--- src/rtl/hub75_pkg.sv ---
`default_nettype none
// ============================================================================
//  Module   : hub75_pkg
//  Purpose  : Shared HUB75 panel-bus bit map and scan FSM encoding.
//  Revision : 1.0  initial release
// ============================================================================
package hub75_pkg;

    // LED_PANEL bit positions
    localparam int R0       = 0;
    localparam int G0       = 1;
    localparam int B0       = 2;
    localparam int R1       = 3;
    localparam int G1       = 4;
    localparam int B1       = 5;
    localparam int ADDR_LSB = 6;
    localparam int ADDR_W   = 5;
    localparam int PCLK     = 11;
    localparam int LATCH    = 12;
    localparam int OE_N     = 13;

    localparam int PH_W     = 2;

    typedef enum logic [1:0] {
        ST_SHIFT = 2'd0,
        ST_BLANK = 2'd1,
        ST_LATCH = 2'd2
    } state_t;

endpackage : hub75_pkg
`default_nettype wire

--- src/rtl/led_scanner_if.sv ---
`default_nettype none
// ============================================================================
//  Module   : led_scanner_if
//  Purpose  : Scanner <-> painter bus: pixel coordinates out, colour back.
//  Revision : 1.0  initial release
// ============================================================================
interface led_scanner_if;

    logic [12:0] frame;
    logic [7:0]  subframe;
    logic [5:0]  x;
    logic [5:0]  y;
    logic [2:0]  rgb;

    modport master (
        output frame,
        output subframe,
        output x,
        output y,
        input  rgb
    );

    modport slave (
        input  frame,
        input  subframe,
        input  x,
        input  y,
        output rgb
    );

endinterface : led_scanner_if
`default_nettype wire

--- src/rtl/led_scanner.sv ---
`default_nettype none
// ============================================================================
//  Module   : led_scanner
//  Purpose  : HUB75 1/32-scan sequencer; walks each row pair, samples the
//             painter and shifts/latches the data into the panel.
//  Revision : 1.0  initial release
// ============================================================================
module led_scanner
    import hub75_pkg::*;
#(
    parameter int WIDTH     = 64,
    parameter int HALF_ROWS = 32,
    parameter int SUBFRAMES = 8
) (
    input  wire logic      clk,
    input  wire logic      resetn,
    led_scanner_if.master  paint,
    output logic [15:0]    LED_PANEL
);

    localparam logic [5:0] c_LAST_COL = 6'(WIDTH - 1);
    localparam logic [4:0] c_LAST_ROW = 5'(HALF_ROWS - 1);
    localparam logic [7:0] c_LAST_SUB = 8'(SUBFRAMES - 1);
    localparam logic [5:0] c_Y_OFS    = 6'(HALF_ROWS);

    state_t            r_state;
    logic [5:0]        r_col;
    logic [PH_W-1:0]   r_phase;
    logic [4:0]        r_row;
    logic [7:0]        r_subframe;
    logic [12:0]       r_frame;
    logic [5:0]        r_x;
    logic [5:0]        r_y;
    logic [2:0]        r_top;
    logic [5:0]        r_data;
    logic [4:0]        r_addr;
    logic              r_pclk;
    logic              r_latch;
    logic              r_oe_n;
    logic              r_shown_valid;

    state_t            w_state;
    logic [5:0]        w_col;
    logic [PH_W-1:0]   w_phase;
    logic [4:0]        w_row;
    logic [7:0]        w_subframe;
    logic [12:0]       w_frame;
    logic [5:0]        w_x;
    logic [5:0]        w_y;
    logic [2:0]        w_top;
    logic [5:0]        w_data;
    logic [4:0]        w_addr;
    logic              w_pclk;
    logic              w_latch;
    logic              w_oe_n;
    logic              w_shown_valid;

    always_ff @(posedge clk or negedge resetn) begin
        if (!resetn) begin
            r_state       <= ST_SHIFT;
            r_col         <= '0;
            r_phase       <= '0;
            r_row         <= '0;
            r_subframe    <= '0;
            r_frame       <= '0;
            r_x           <= '0;
            r_y           <= '0;
            r_top         <= '0;
            r_data        <= '0;
            r_addr        <= '0;
            r_pclk        <= 1'b0;
            r_latch       <= 1'b0;
            r_oe_n        <= 1'b1;
            r_shown_valid <= 1'b0;
        end else begin
            r_state       <= w_state;
            r_col         <= w_col;
            r_phase       <= w_phase;
            r_row         <= w_row;
            r_subframe    <= w_subframe;
            r_frame       <= w_frame;
            r_x           <= w_x;
            r_y           <= w_y;
            r_top         <= w_top;
            r_data        <= w_data;
            r_addr        <= w_addr;
            r_pclk        <= w_pclk;
            r_latch       <= w_latch;
            r_oe_n        <= w_oe_n;
            r_shown_valid <= w_shown_valid;
        end
    end

    // Each transition computes the register values of the cycle being entered,
    // so every output is stable for the whole cycle of its phase.
    always_comb begin
        w_state       = r_state;
        w_col         = r_col;
        w_phase       = r_phase;
        w_row         = r_row;
        w_subframe    = r_subframe;
        w_frame       = r_frame;
        w_x           = r_x;
        w_y           = r_y;
        w_top         = r_top;
        w_data        = r_data;
        w_addr        = r_addr;
        w_pclk        = r_pclk;
        w_latch       = r_latch;
        w_oe_n        = r_oe_n;
        w_shown_valid = r_shown_valid;

        case (r_state)
            ST_SHIFT: begin
                case (r_phase)
                    2'd0: begin
                        w_phase = 2'd1;
                        w_y     = 6'(r_row) + c_Y_OFS;
                        w_top   = paint.rgb;
                    end
                    2'd1: begin
                        w_phase = 2'd2;
                        w_data  = {paint.rgb, r_top};
                        w_pclk  = 1'b0;
                    end
                    2'd2: begin
                        w_phase = 2'd3;
                        w_pclk  = 1'b1;
                    end
                    default: begin
                        w_phase = 2'd0;
                        w_pclk  = 1'b0;
                        if (r_col == c_LAST_COL) begin
                            w_state = ST_BLANK;
                            w_oe_n  = 1'b1;
                            w_addr  = r_row;
                        end else begin
                            w_col = r_col + 6'd1;
                            w_x   = r_col + 6'd1;
                            w_y   = 6'(r_row);
                        end
                    end
                endcase
            end

            ST_BLANK: begin
                w_state       = ST_LATCH;
                w_latch       = 1'b1;
                w_oe_n        = 1'b1;
                w_shown_valid = 1'b1;
            end

            ST_LATCH: begin
                w_state = ST_SHIFT;
                w_latch = 1'b0;
                w_col   = '0;
                w_phase = '0;
                w_x     = '0;
                w_oe_n  = ~r_shown_valid;
                // Frame counters only move here, so a row never mixes subframes
                if (r_row == c_LAST_ROW) begin
                    w_row = '0;
                    if (r_subframe == c_LAST_SUB) begin
                        w_subframe = '0;
                        w_frame    = r_frame + 13'd1;
                    end else begin
                        w_subframe = r_subframe + 8'd1;
                    end
                end else begin
                    w_row = r_row + 5'd1;
                end
                w_y = 6'(w_row);
            end

            default: begin
                w_state = ST_SHIFT;
                w_col   = '0;
                w_phase = '0;
            end
        endcase
    end

    assign paint.frame    = r_frame;
    assign paint.subframe = r_subframe;
    assign paint.x        = r_x;
    assign paint.y        = r_y;

    always_comb begin
        LED_PANEL                       = '0;
        LED_PANEL[B0:R0]                = r_data[2:0];
        LED_PANEL[B1:R1]                = r_data[5:3];
        LED_PANEL[ADDR_LSB +: ADDR_W]   = r_addr;
        LED_PANEL[PCLK]                 = r_pclk;
        LED_PANEL[LATCH]                = r_latch;
        LED_PANEL[OE_N]                 = r_oe_n;
    end

endmodule : led_scanner
`default_nettype wire

--- src/flat_wrapper.sv ---
// flat-port wrapper written by rule: the top's interface ports become plain ports
module led_scanner_flat import hub75_pkg::*;
#(
    parameter int WIDTH     = 64,
    parameter int HALF_ROWS = 32,
    parameter int SUBFRAMES = 8
)
  (clk, resetn, LED_PANEL, paint_frame, paint_subframe, paint_x, paint_y, paint_rgb);
  led_scanner_if paint_i ();
  input  wire logic clk;
  input  wire logic resetn;
  output logic [15:0] LED_PANEL;
  output wire logic [$bits(paint_i.frame)-1:0] paint_frame;
  output wire logic [$bits(paint_i.subframe)-1:0] paint_subframe;
  output wire logic [$bits(paint_i.x)-1:0] paint_x;
  output wire logic [$bits(paint_i.y)-1:0] paint_y;
  input wire logic [$bits(paint_i.rgb)-1:0] paint_rgb;
  assign paint_frame = paint_i.frame;
  assign paint_subframe = paint_i.subframe;
  assign paint_x = paint_i.x;
  assign paint_y = paint_i.y;
  assign paint_i.rgb = paint_rgb;
  led_scanner #(.WIDTH(WIDTH), .HALF_ROWS(HALF_ROWS), .SUBFRAMES(SUBFRAMES)) u_core (.clk(clk), .resetn(resetn), .paint(paint_i), .LED_PANEL(LED_PANEL));
endmodule
--- config.mk ---
export PLATFORM = ihp-sg13g2
export DESIGN_NAME = led_scanner_flat
export DESIGN_NICKNAME = d
export VERILOG_FILES = /design/src/rtl/hub75_pkg.sv /design/src/rtl/led_scanner_if.sv /design/src/rtl/led_scanner.sv /design/src/flat_wrapper.sv
export SDC_FILE = /design/constraint.sdc
export NUM_CORES = 1
export LEC_CHECK = 0
export ABC_CLOCK_PERIOD_IN_PS = 1200
export BUFFER_PORTS_ARGS = -buffer_cell sg13g2_buf_1
export CAP_MARGIN = 20
export CORE_MARGIN = 18
export CORE_UTILIZATION = 40
export DETAILED_ROUTE_END_ITERATION = 8
export SYNTH_ARGS = -nofsm -noshare
export SYNTH_HDL_FRONTEND = slang
export SYNTH_SLANG_ARGS = --single-unit
export TNS_END_PERCENT = 5
--- constraint.sdc ---
create_clock -name clk -period 1.2 [get_ports clk]
set_input_delay 0.18 -clock clk [delete_from_list [all_inputs] [get_ports clk]]
set_output_delay 0.18 -clock clk [all_outputs]
set_load 0.03 [all_outputs]
## After elaboration in Yosys (flattened, before gate mapping)

Index checks and enable logic that the tools add are counted.

- Input port bits: 5
- Logic and storage cells: 73
- Flip-flop bits (word level): 66

- Eq/ne operators: 12
- Mux-type cells: 19
- Reductions and logical operators: 18
- Add/subtract/negate cells: 5
- Bitwise operators: 4

Operators with widths:

| kind | count |
|---|---|
| $pmux 6 s2 | 4 |
| $mux 6 | 3 |
| $reduce_and 3->1 | 6 |
| $add 13x1->13 const B | 1 |
| $reduce_and 2->1 | 5 |
| $add 8x1->8 const B | 1 |
| $eq 8x3->1 const B | 1 |
| $mux 8 | 1 |
| $pmux 2 s2 | 2 |
| $add 5x6->6 const B | 1 |
| $add 6x1->6 const B | 1 |
| $eq 6x6->1 const B | 1 |
| $ne 2x2->1 const B | 3 |
| $pmux 2 s3 | 1 |
| $add 5x1->5 const B | 1 |
| $eq 5x5->1 const B | 1 |
| $mux 5 | 1 |
| $eq 2x1->1 const B | 2 |
| $eq 2x2->1 const B | 2 |
| $logic_not 2->1 | 2 |
| $mux 2 | 2 |
| $not 1->1 | 4 |
| $pmux 1 s2 | 2 |
| $reduce_bool 2->1 | 2 |
| other kinds (7) | 8 |

## Depth between registers and ports, before layout

Gate-level depths: netlist (run 1).

- Depth in word-level cells: 4
- Mapped depth: 5
- Gate-level depth less buffers: 4

## Least setup slack after synthesis (run 1)

No wires, ideal clock.

- Path type: reg2reg
- From: register u_core.r_subframe[0] (netlist: u_core.paint.subframe[0])
- To: register u_core.r_frame[7] (netlist: u_core.paint.frame[7])
- Required time: 1073 ps
- Setup slack: -3 ps
- Path buffers: 1
- Period minus slack after synthesis: 1203 ps
- Cell stages (with the launch flop): 6
- Data arrival time: 1076 ps
- Cells stage by stage: dfrbpq_1 -> nand4_1 -> nor4_2 -> buf_8 -> nand3_1 -> xnor2_1

- Longest elaborated chain between the ends: 2

RTL lines:

| item | line | RTL |
|---|---|---|
| start: declaration | led_scanner.sv:30 | `logic [7:0] r_subframe;` |
| start signal: assignment | led_scanner.sv:80 | `r_subframe <= w_subframe;` |
| $eq 8x3->1 | led_scanner.sv:163 | `if (r_subframe == c_LAST_SUB) begin` |
| $reduce_and 3->1 (no source line) | - |  |
| end signal: assignment | led_scanner.sv:81 | `r_frame <= w_frame;` |
| end: declaration | led_scanner.sv:31 | `logic [12:0] r_frame;` |

No other way between the ends.
A chain may end at the register's enable or synchronous reset.

## Worst setup path in the final report (run 1)

- From: register u_core.r_state[0]
- To: register u_core.r_frame[6] (netlist: u_core.paint.frame[6])

- Longest elaborated chain between the ends: 2

RTL lines:

| item | line | RTL |
|---|---|---|
| start: declaration | led_scanner.sv:26 | `state_t r_state;` |
| start signal: assignment | led_scanner.sv:76 | `r_state <= w_state;` |
| $eq 2x2->1 | led_scanner.sv:113 | `case (r_state)` |
| $reduce_and 3->1 (no source line) | - |  |

No other way between the ends.

==> results.yml, run 1 <==
timing:
  setup-violations-final: 0
  final_hold_viol_count: 0
  setup_tns_ns: 0
  drv_fanout: 1
  max_slew_margin: 0.902
  finalHoldWorstSlack_ns: 0.0505
  worst_slack_ns: 0.105
  rsz0062_at_grt: "no"
  period_needed_ns: 1.09
  fin_skew_ns: 0.00790
  drv_slew: 0
  min_period_over_period: 0.912
  fmax_mhz: 913
  worstMarginPinSlew_ns: 0.247
pwr:
  p_comb_frac: 0.015
  switching_power_uw: 692
  power.total_mw: 4.70
  powerDensity_nw_per_um2: 731
  clockPowerShare: 0.357
  vdd_ir_drop_max_mv: 8.48
  power.internal_mw: 4.01
  pwr-share-seq: 0.628
  leakage_nw: 444
  switching_share: 0.147
layout:
  postLayoutCoreUtil: 0.495
  fillers: 745
  diodes: 0
  drive_gt1_frac: 0.0959
  nets: 358
  synthToLayoutAreaGrowth_pct: 21.1
clocking:
  cts_max_level: 4
  numCtsBuffers: 17
  cts.sinks: 66
  cts_tree: "done"
  clockBufferDepth: 2
  cts_hold_buf: 0
  clk_latency_ns: 0.34
  root_buffer: "buf_4"
  path_clk_slew_ns: 0.03
setup_path:
  endpoint_kind: "register"
  r2r_setup_slack_ns: 0.11
  timing.rr.start: "u_core.r_state[0]"
  critPathLaunchType: "register"
  timing_worst_setup_path_type: "register to register"
  cp_cell_sequence: "nand2b_2, nor4_2, buf_1, nand4_1, xnor2_1"
  critPathRequiredTime_ns: 1.42
  r2r_end: "u_core.paint.frame[6]"
  worstSetupStartpoint: "u_core.r_state[0]"
  path_delay_family: "simple AND/OR/NAND/NOR gates"
  cp_max_fo: 7
  cp.arrival_ns: 1.31
  endpoint: "u_core.paint.frame[6]"
  worst-path-stages: 5
  cp_num_buf_inv: 1
  cpMaxStageDelayCell: "dfrbpq_1"
  cpPeakStageDelay_ns: 0.22
  ff2ff_path_depth: 5
logic_synthesis:
  yosys.cell_types.count: 30
  synth_area_um2: 5320
  syn_inst: 250
  synth.avg_cell_area_um2: 21.3
  yosysWarnings: 1
  yosysSeqAreaShare: 0.608
  synth_seq_cells: 66
placement:
  place_ws_ns: 0.0482
  io_buffers: 51
  dp.final_hpwl_mm: 6.79
  gp_congestion: 0.488
global_routing:
  grt_usage: 0.0573
  antenna_found_initial: 0
  gr-total-overflow: 0
  grt_max_degree: 17
  grt_pass1_vias: 2260
  grt_pass1_wl_mm: 14.7
status:
  status: "finished with violations"
  violations: "max-fanout violations"
detailed_routing:
  wl_per_cell_um: 24.5
  drt_iter0_markers: 111
  drc: 0
  vias_per_cell: 5.65
  drt_pass1_iterations: 4
  drtAntennaViolNets: 0
  postRouteWirelength_mm: 8.96
  vias: 2061
hold_path:
  hp-class: "input port to register"
  min_path_cells: 2
die:
  rows: 30
  core_area_um2: 13000
  nWellTaps: 0
  die_h_um: 151
  ios: 54
  die_w_um: 151
  start_util: 0.409
  die_area_um2: 22900
flow_run:
  maxCapViolations: 0
[cell usage in the layout, fill, tap and decap left out, types with 3 or more instances in the layout]
master	netlist	layout
a21oi_1	9	9
and2_1	6	6
and3_1	3	3
buf_1	10	84
buf_2	0	7
buf_8	1	18
dfrbpq_1	66	63
dfrbpq_2	0	3
inv_1	5	19
mux2_1	26	26
nand2_1	19	19
nand3_1	9	9
nand3b_1	3	3
nand4_1	9	9
nor2_1	17	17
nor2b_1	7	7
nor3_1	7	7
o21ai_1	6	6
xnor2_1	26	26
xor2_1	5	5
[area by class of cell]
class / count / area [um^2] / area share
multi-input cells: 167 / 1950 / 0.304
repair buffers: 94 / 735 / 0.114
tie cells: 2 / 14.5 / 0.00225
clock inverters: 14 / 76.2 / 0.0118
clock buffers: 17 / 392 / 0.0609
inverters: 5 / 27.2 / 0.00423
flip-flops and latches: 66 / 3240 / 0.503
[power by group through the flow]
stage / clock network [mW] / registers (mW) / logic [mW]
after global routing: 1.82 / 2.95 / 0.0782
final: 1.68 / 2.95 / 0.0710
after detailed placement: 0 / 2.98 / 0.0728
after floorplan: 0 / 2.99 / 0.0123
after CTS: 1.71 / 2.95 / 0.0729
after global placement: 0 / 2.98 / 0.0715
[through the flow]
| stage | area (um^2) | cells |
|---|---|---|
| floorplan | 5330 | 251 |
| global placement | 5940 | 332 |
| detailed placement | 5940 | 332 |
| CTS | 6400 | 363 |
| global route | 6440 | 365 |
| finish | 6440 | 365 |
[Yosys cell counts]
master    instances  area share
nand2b_2          1      0.0027
nor2b_1           7       0.012
xnor2_1          26       0.071
nor2_1           17       0.023
nand3b_1          3      0.0072
and3_1            3      0.0072
nand4_1           9       0.018
nand2b_1          2      0.0034
a22oi_1           1      0.0020
nor4_1            2      0.0041
tielo             1      0.0014
xor2_1            5       0.014
and2_1            6       0.010
nor4_2            1      0.0041
inv_1             5      0.0051
dfrbpq_1         66        0.61
nor3_1            7       0.012
and4_1            1      0.0027
or4_1             2      0.0055
nor2b_2           1      0.0024
nor3_2            2      0.0061
buf_8             1      0.0044
buf_1            10       0.014
nand3_1           9       0.015
mux2_1           26       0.089
a21oi_1           9       0.015
o21ai_1           6       0.010
or3_1             1      0.0024
nand2_1          19       0.026
or2_1             1      0.0017
[kinds of logic (layout without fill, tap and decap cells)]
| kind of cell | after synthesis | after routing | synth area share |
|---|---|---|---|
| AOI/OAI and AO/OA | 16 | 16 | 0.0276 |
| xor gates and xnor gates | 31 | 31 | 0.0846 |
| muxes | 26 | 26 | 0.0887 |
| other | 1 | 2 | 0.00136 |
| buffers and inverters | 16 | 130 | 0.0232 |
| DFF | 66 | 66 | 0.608 |
| and+or+nand+nor | 94 | 94 | 0.166 |
[flip-flops by register name, summed over array words and instances, names as in the netlist, 2 cells and up]
register	count
u_core.paint.frame	13
u_core.paint.subframe	8
u_core.paint.x	6
u_core.paint.y	6
u_core.r_addr	5
u_core.r_col	6
u_core.r_data	6
u_core.r_phase	2
u_core.r_row	5
u_core.r_state	2
u_core.r_top	3
[worst reg2reg max path, stage by stage, from the launching register on]
cell,delay (ns)
dfrbpq_1,0.22
nand2b_2,0.14
nor4_2,0.18
buf_1,0.17
nand4_1,0.15
xnor2_1,0.12
[worst min path at each step]
stage,from,end,slack (ns)
after global routing,paint_rgb[1],u_core.r_data[4],0.03
after CTS,paint_rgb[0],u_core.r_top[0],0.04
after detailed placement,u_core.r_shown_valid,u_core.r_oe_n,0.28
after global placement,u_core.paint.frame[12],u_core.paint.frame[12],0.27
after floorplan,u_core.r_pclk,u_core.r_pclk,0.26
final,paint_rgb[2],u_core.r_top[2],0.05
[metal layers]
metal | up-vias | track usage | routed length (um)
Metal5 | - | 0 | 0
Metal3 | 12 | 0.0902 | 4030
Metal2 | 926 | 0.145 | 4880
Metal1 | 1123 | - | -
Metal4 | 0 | 0.00119 | 52
[timing repair]
item / 4_1_cts / 5_1_grt
setup endpoints to repair: 0 / 7
resized for setup: 0 / 1
setup buffers: 0 / 2
hold endpoints to repair: 0 / 0
Note: power is estimated with default switching activity, not from simulation.
==> inputs of run 2 (changes only) <==
Settings changed: CORE_MARGIN 18 to 20.
==> results.yml, run 2 (same netlist as run 1, synthesis figures left out) <==
setup_path:
  cp.arrival_ns: 1.35
  critPathLaunchType: "register"
  critPathRequiredTime_ns: 1.41
  endpoint_kind: "register"
  ff2ff_path_depth: 5
  timing_worst_setup_path_type: "register to register"
  cp_max_fo: 8
timing:
  worstMarginPinSlew_ns: 0.256
  finalHoldWorstSlack_ns: 0.0511
  setup-violations-final: 0
  fin_skew_ns: 0.00430
  period_needed_ns: 1.14
  max_slew_margin: 0.898
  setup_tns_ns: 0
  min_period_over_period: 0.947
  rsz0062_at_grt: "yes"
  drv_slew: 0
  fmax_mhz: 880
  final_hold_viol_count: 0
  drv_fanout: 1
layout:
  multi_input_area_um2: 1950
  drive_gt1_frac: 0.104
  nets: 358
  synthToLayoutAreaGrowth_pct: 21.0
  diodes: 0
  final_common_cell: "buf_1"
  final-seq-area_um2: 3240
  largest_reg_flops: 13
  most-common-layout-cells: "buf_1 (82), dfrbpq_1 (63), xnor2_1 (26), mux2_1 (26)"
  fin_area_um2: 6440
  fillers: 713
placement:
  dp.final_hpwl_mm: 6.66
  gp_congestion: 0.502
  placed_area_um2: 5940
  io_buffers: 51
pwr:
  switching_share: 0.147
  switching_power_uw: 693
  pwr-share-seq: 0.627
  vdd_ir_drop_max_mv: 8.00
  clockPowerShare: 0.358
  leakage_nw: 417
  power.internal_mw: 4.02
  p_comb_frac: 0.014
  powerDensity_nw_per_um2: 732
global_routing:
  grt_max_degree: 17
  antenna_found_initial: 0
  grt_usage: 0.0529
  grt_pass1_wl_mm: 14.1
  gr-total-overflow: 0
  grt_pass1_vias: 2220
clocking:
  cts_tree: "done"
  cts_hold_buf: 0
  clk_latency_ns: 0.33
  cts_max_level: 4
  clockBufferDepth: 2
  root_buffer: "buf_4"
  path_clk_slew_ns: 0.03
  cts.sinks: 66
  numCtsBuffers: 17
hold_path:
  min_path_cells: 2
  hp-class: "input port to register"
flow_run:
  maxCapViolations: 0
detailed_routing:
  drt_iter0_markers: 66
  routed-wl-metal4_um: 74
  vias_per_cell: 5.52
  drc: 0
  routedLengthmetal2_mm: 4.65
  vias: 2019
  metal3WireLength_mm: 4.10
  drt_pass1_iterations: 4
  drtAntennaViolNets: 0
  postRouteWirelength_mm: 8.82
  wl_per_cell_um: 24.1
status:
  status: "finished with violations"
  violations: "max-fanout violations"
die:
  ios: 54
  nWellTaps: 0
  die_area_um2: 24100
  start_util: 0.423
  die_w_um: 155
  core_area_um2: 12600
  die_h_um: 155
  rows: 29
run 2: final cells by class:
type                       instances  share of cell area
clock buffer                      18              0.0620
clock inverter                    14              0.0118
inverter                           5             0.00423
multi-input combinational        167               0.304
sequential                        66               0.503
tie                                2             0.00226
timing repair buffer              94               0.113
run 2: path summary, 6_finish.rpt:
path	start	slack (ns)	end
min reg2reg	u_core.paint.frame[12]	0.28	u_core.paint.frame[12]
max reg2reg	u_core.paint.subframe[4]	0.06	u_core.paint.frame[4]
max in group asynchronous	resetn	0.64	u_core.r_addr[2]
min in group asynchronous	resetn	0.19	u_core.r_top[0]
max	u_core.paint.subframe[4]	0.06	u_core.paint.frame[4]
min	paint_rgb[1]	0.05	u_core.r_data[4]
run 2: timing repair:
action | in CTS | in global routing
gates resized for setup | 0 | 3
endpoints found under the setup margin | 0 | 21
setup buffers | 0 | 2
run 2: per-layer routing:
| layer | part of all wire | up-vias | GRT usage |
|---|---|---|---|
| Metal1 | - | 1125 | - |
| Metal2 | 0.53 | 882 | 0.127 |
| Metal3 | 0.46 | 12 | 0.0885 |
| Metal4 | 0.0084 | 0 | 0 |
| Metal5 | 0 | - | 0 |
run 2: power groups by stage:
stage | Sequential, mW | Combinational (mW) | Clock [mW]
detailed placement | 2.98 | 0.0699 | 0
finish | 2.96 | 0.0683 | 1.69
CTS | 2.95 | 0.0702 | 1.74
floorplan | 2.99 | 0.0123 | 0
global placement | 2.98 | 0.0686 | 0
global route | 2.95 | 0.0766 | 1.83
run 2: critical path, cell delays in order, from the launching register on:
cell and delay [ns]:
dfrbpq_1 0.21, or4_1 0.25, nor3_2 0.22, buf_1 0.14, nand3_1 0.10, xnor2_1 0.10
run 2: per-stage QoR:
stage / cells / setup slack (ns) / utilization / power, mW
2_1_floorplan: 251 / 0.0329 / - / 3.01
3_3_place_gp: 332 / 0.0540 / 0.472 / 3.05
3_5_place_dp: 332 / 0.0423 / 0.472 / 3.05
4_1_cts: 364 / 0.00645 / 0.510 / 4.76
5_1_grt: 366 / -0.0343 / 0.512 / 4.86
6_report: 366 / 0.0637 / 0.512 / 4.71
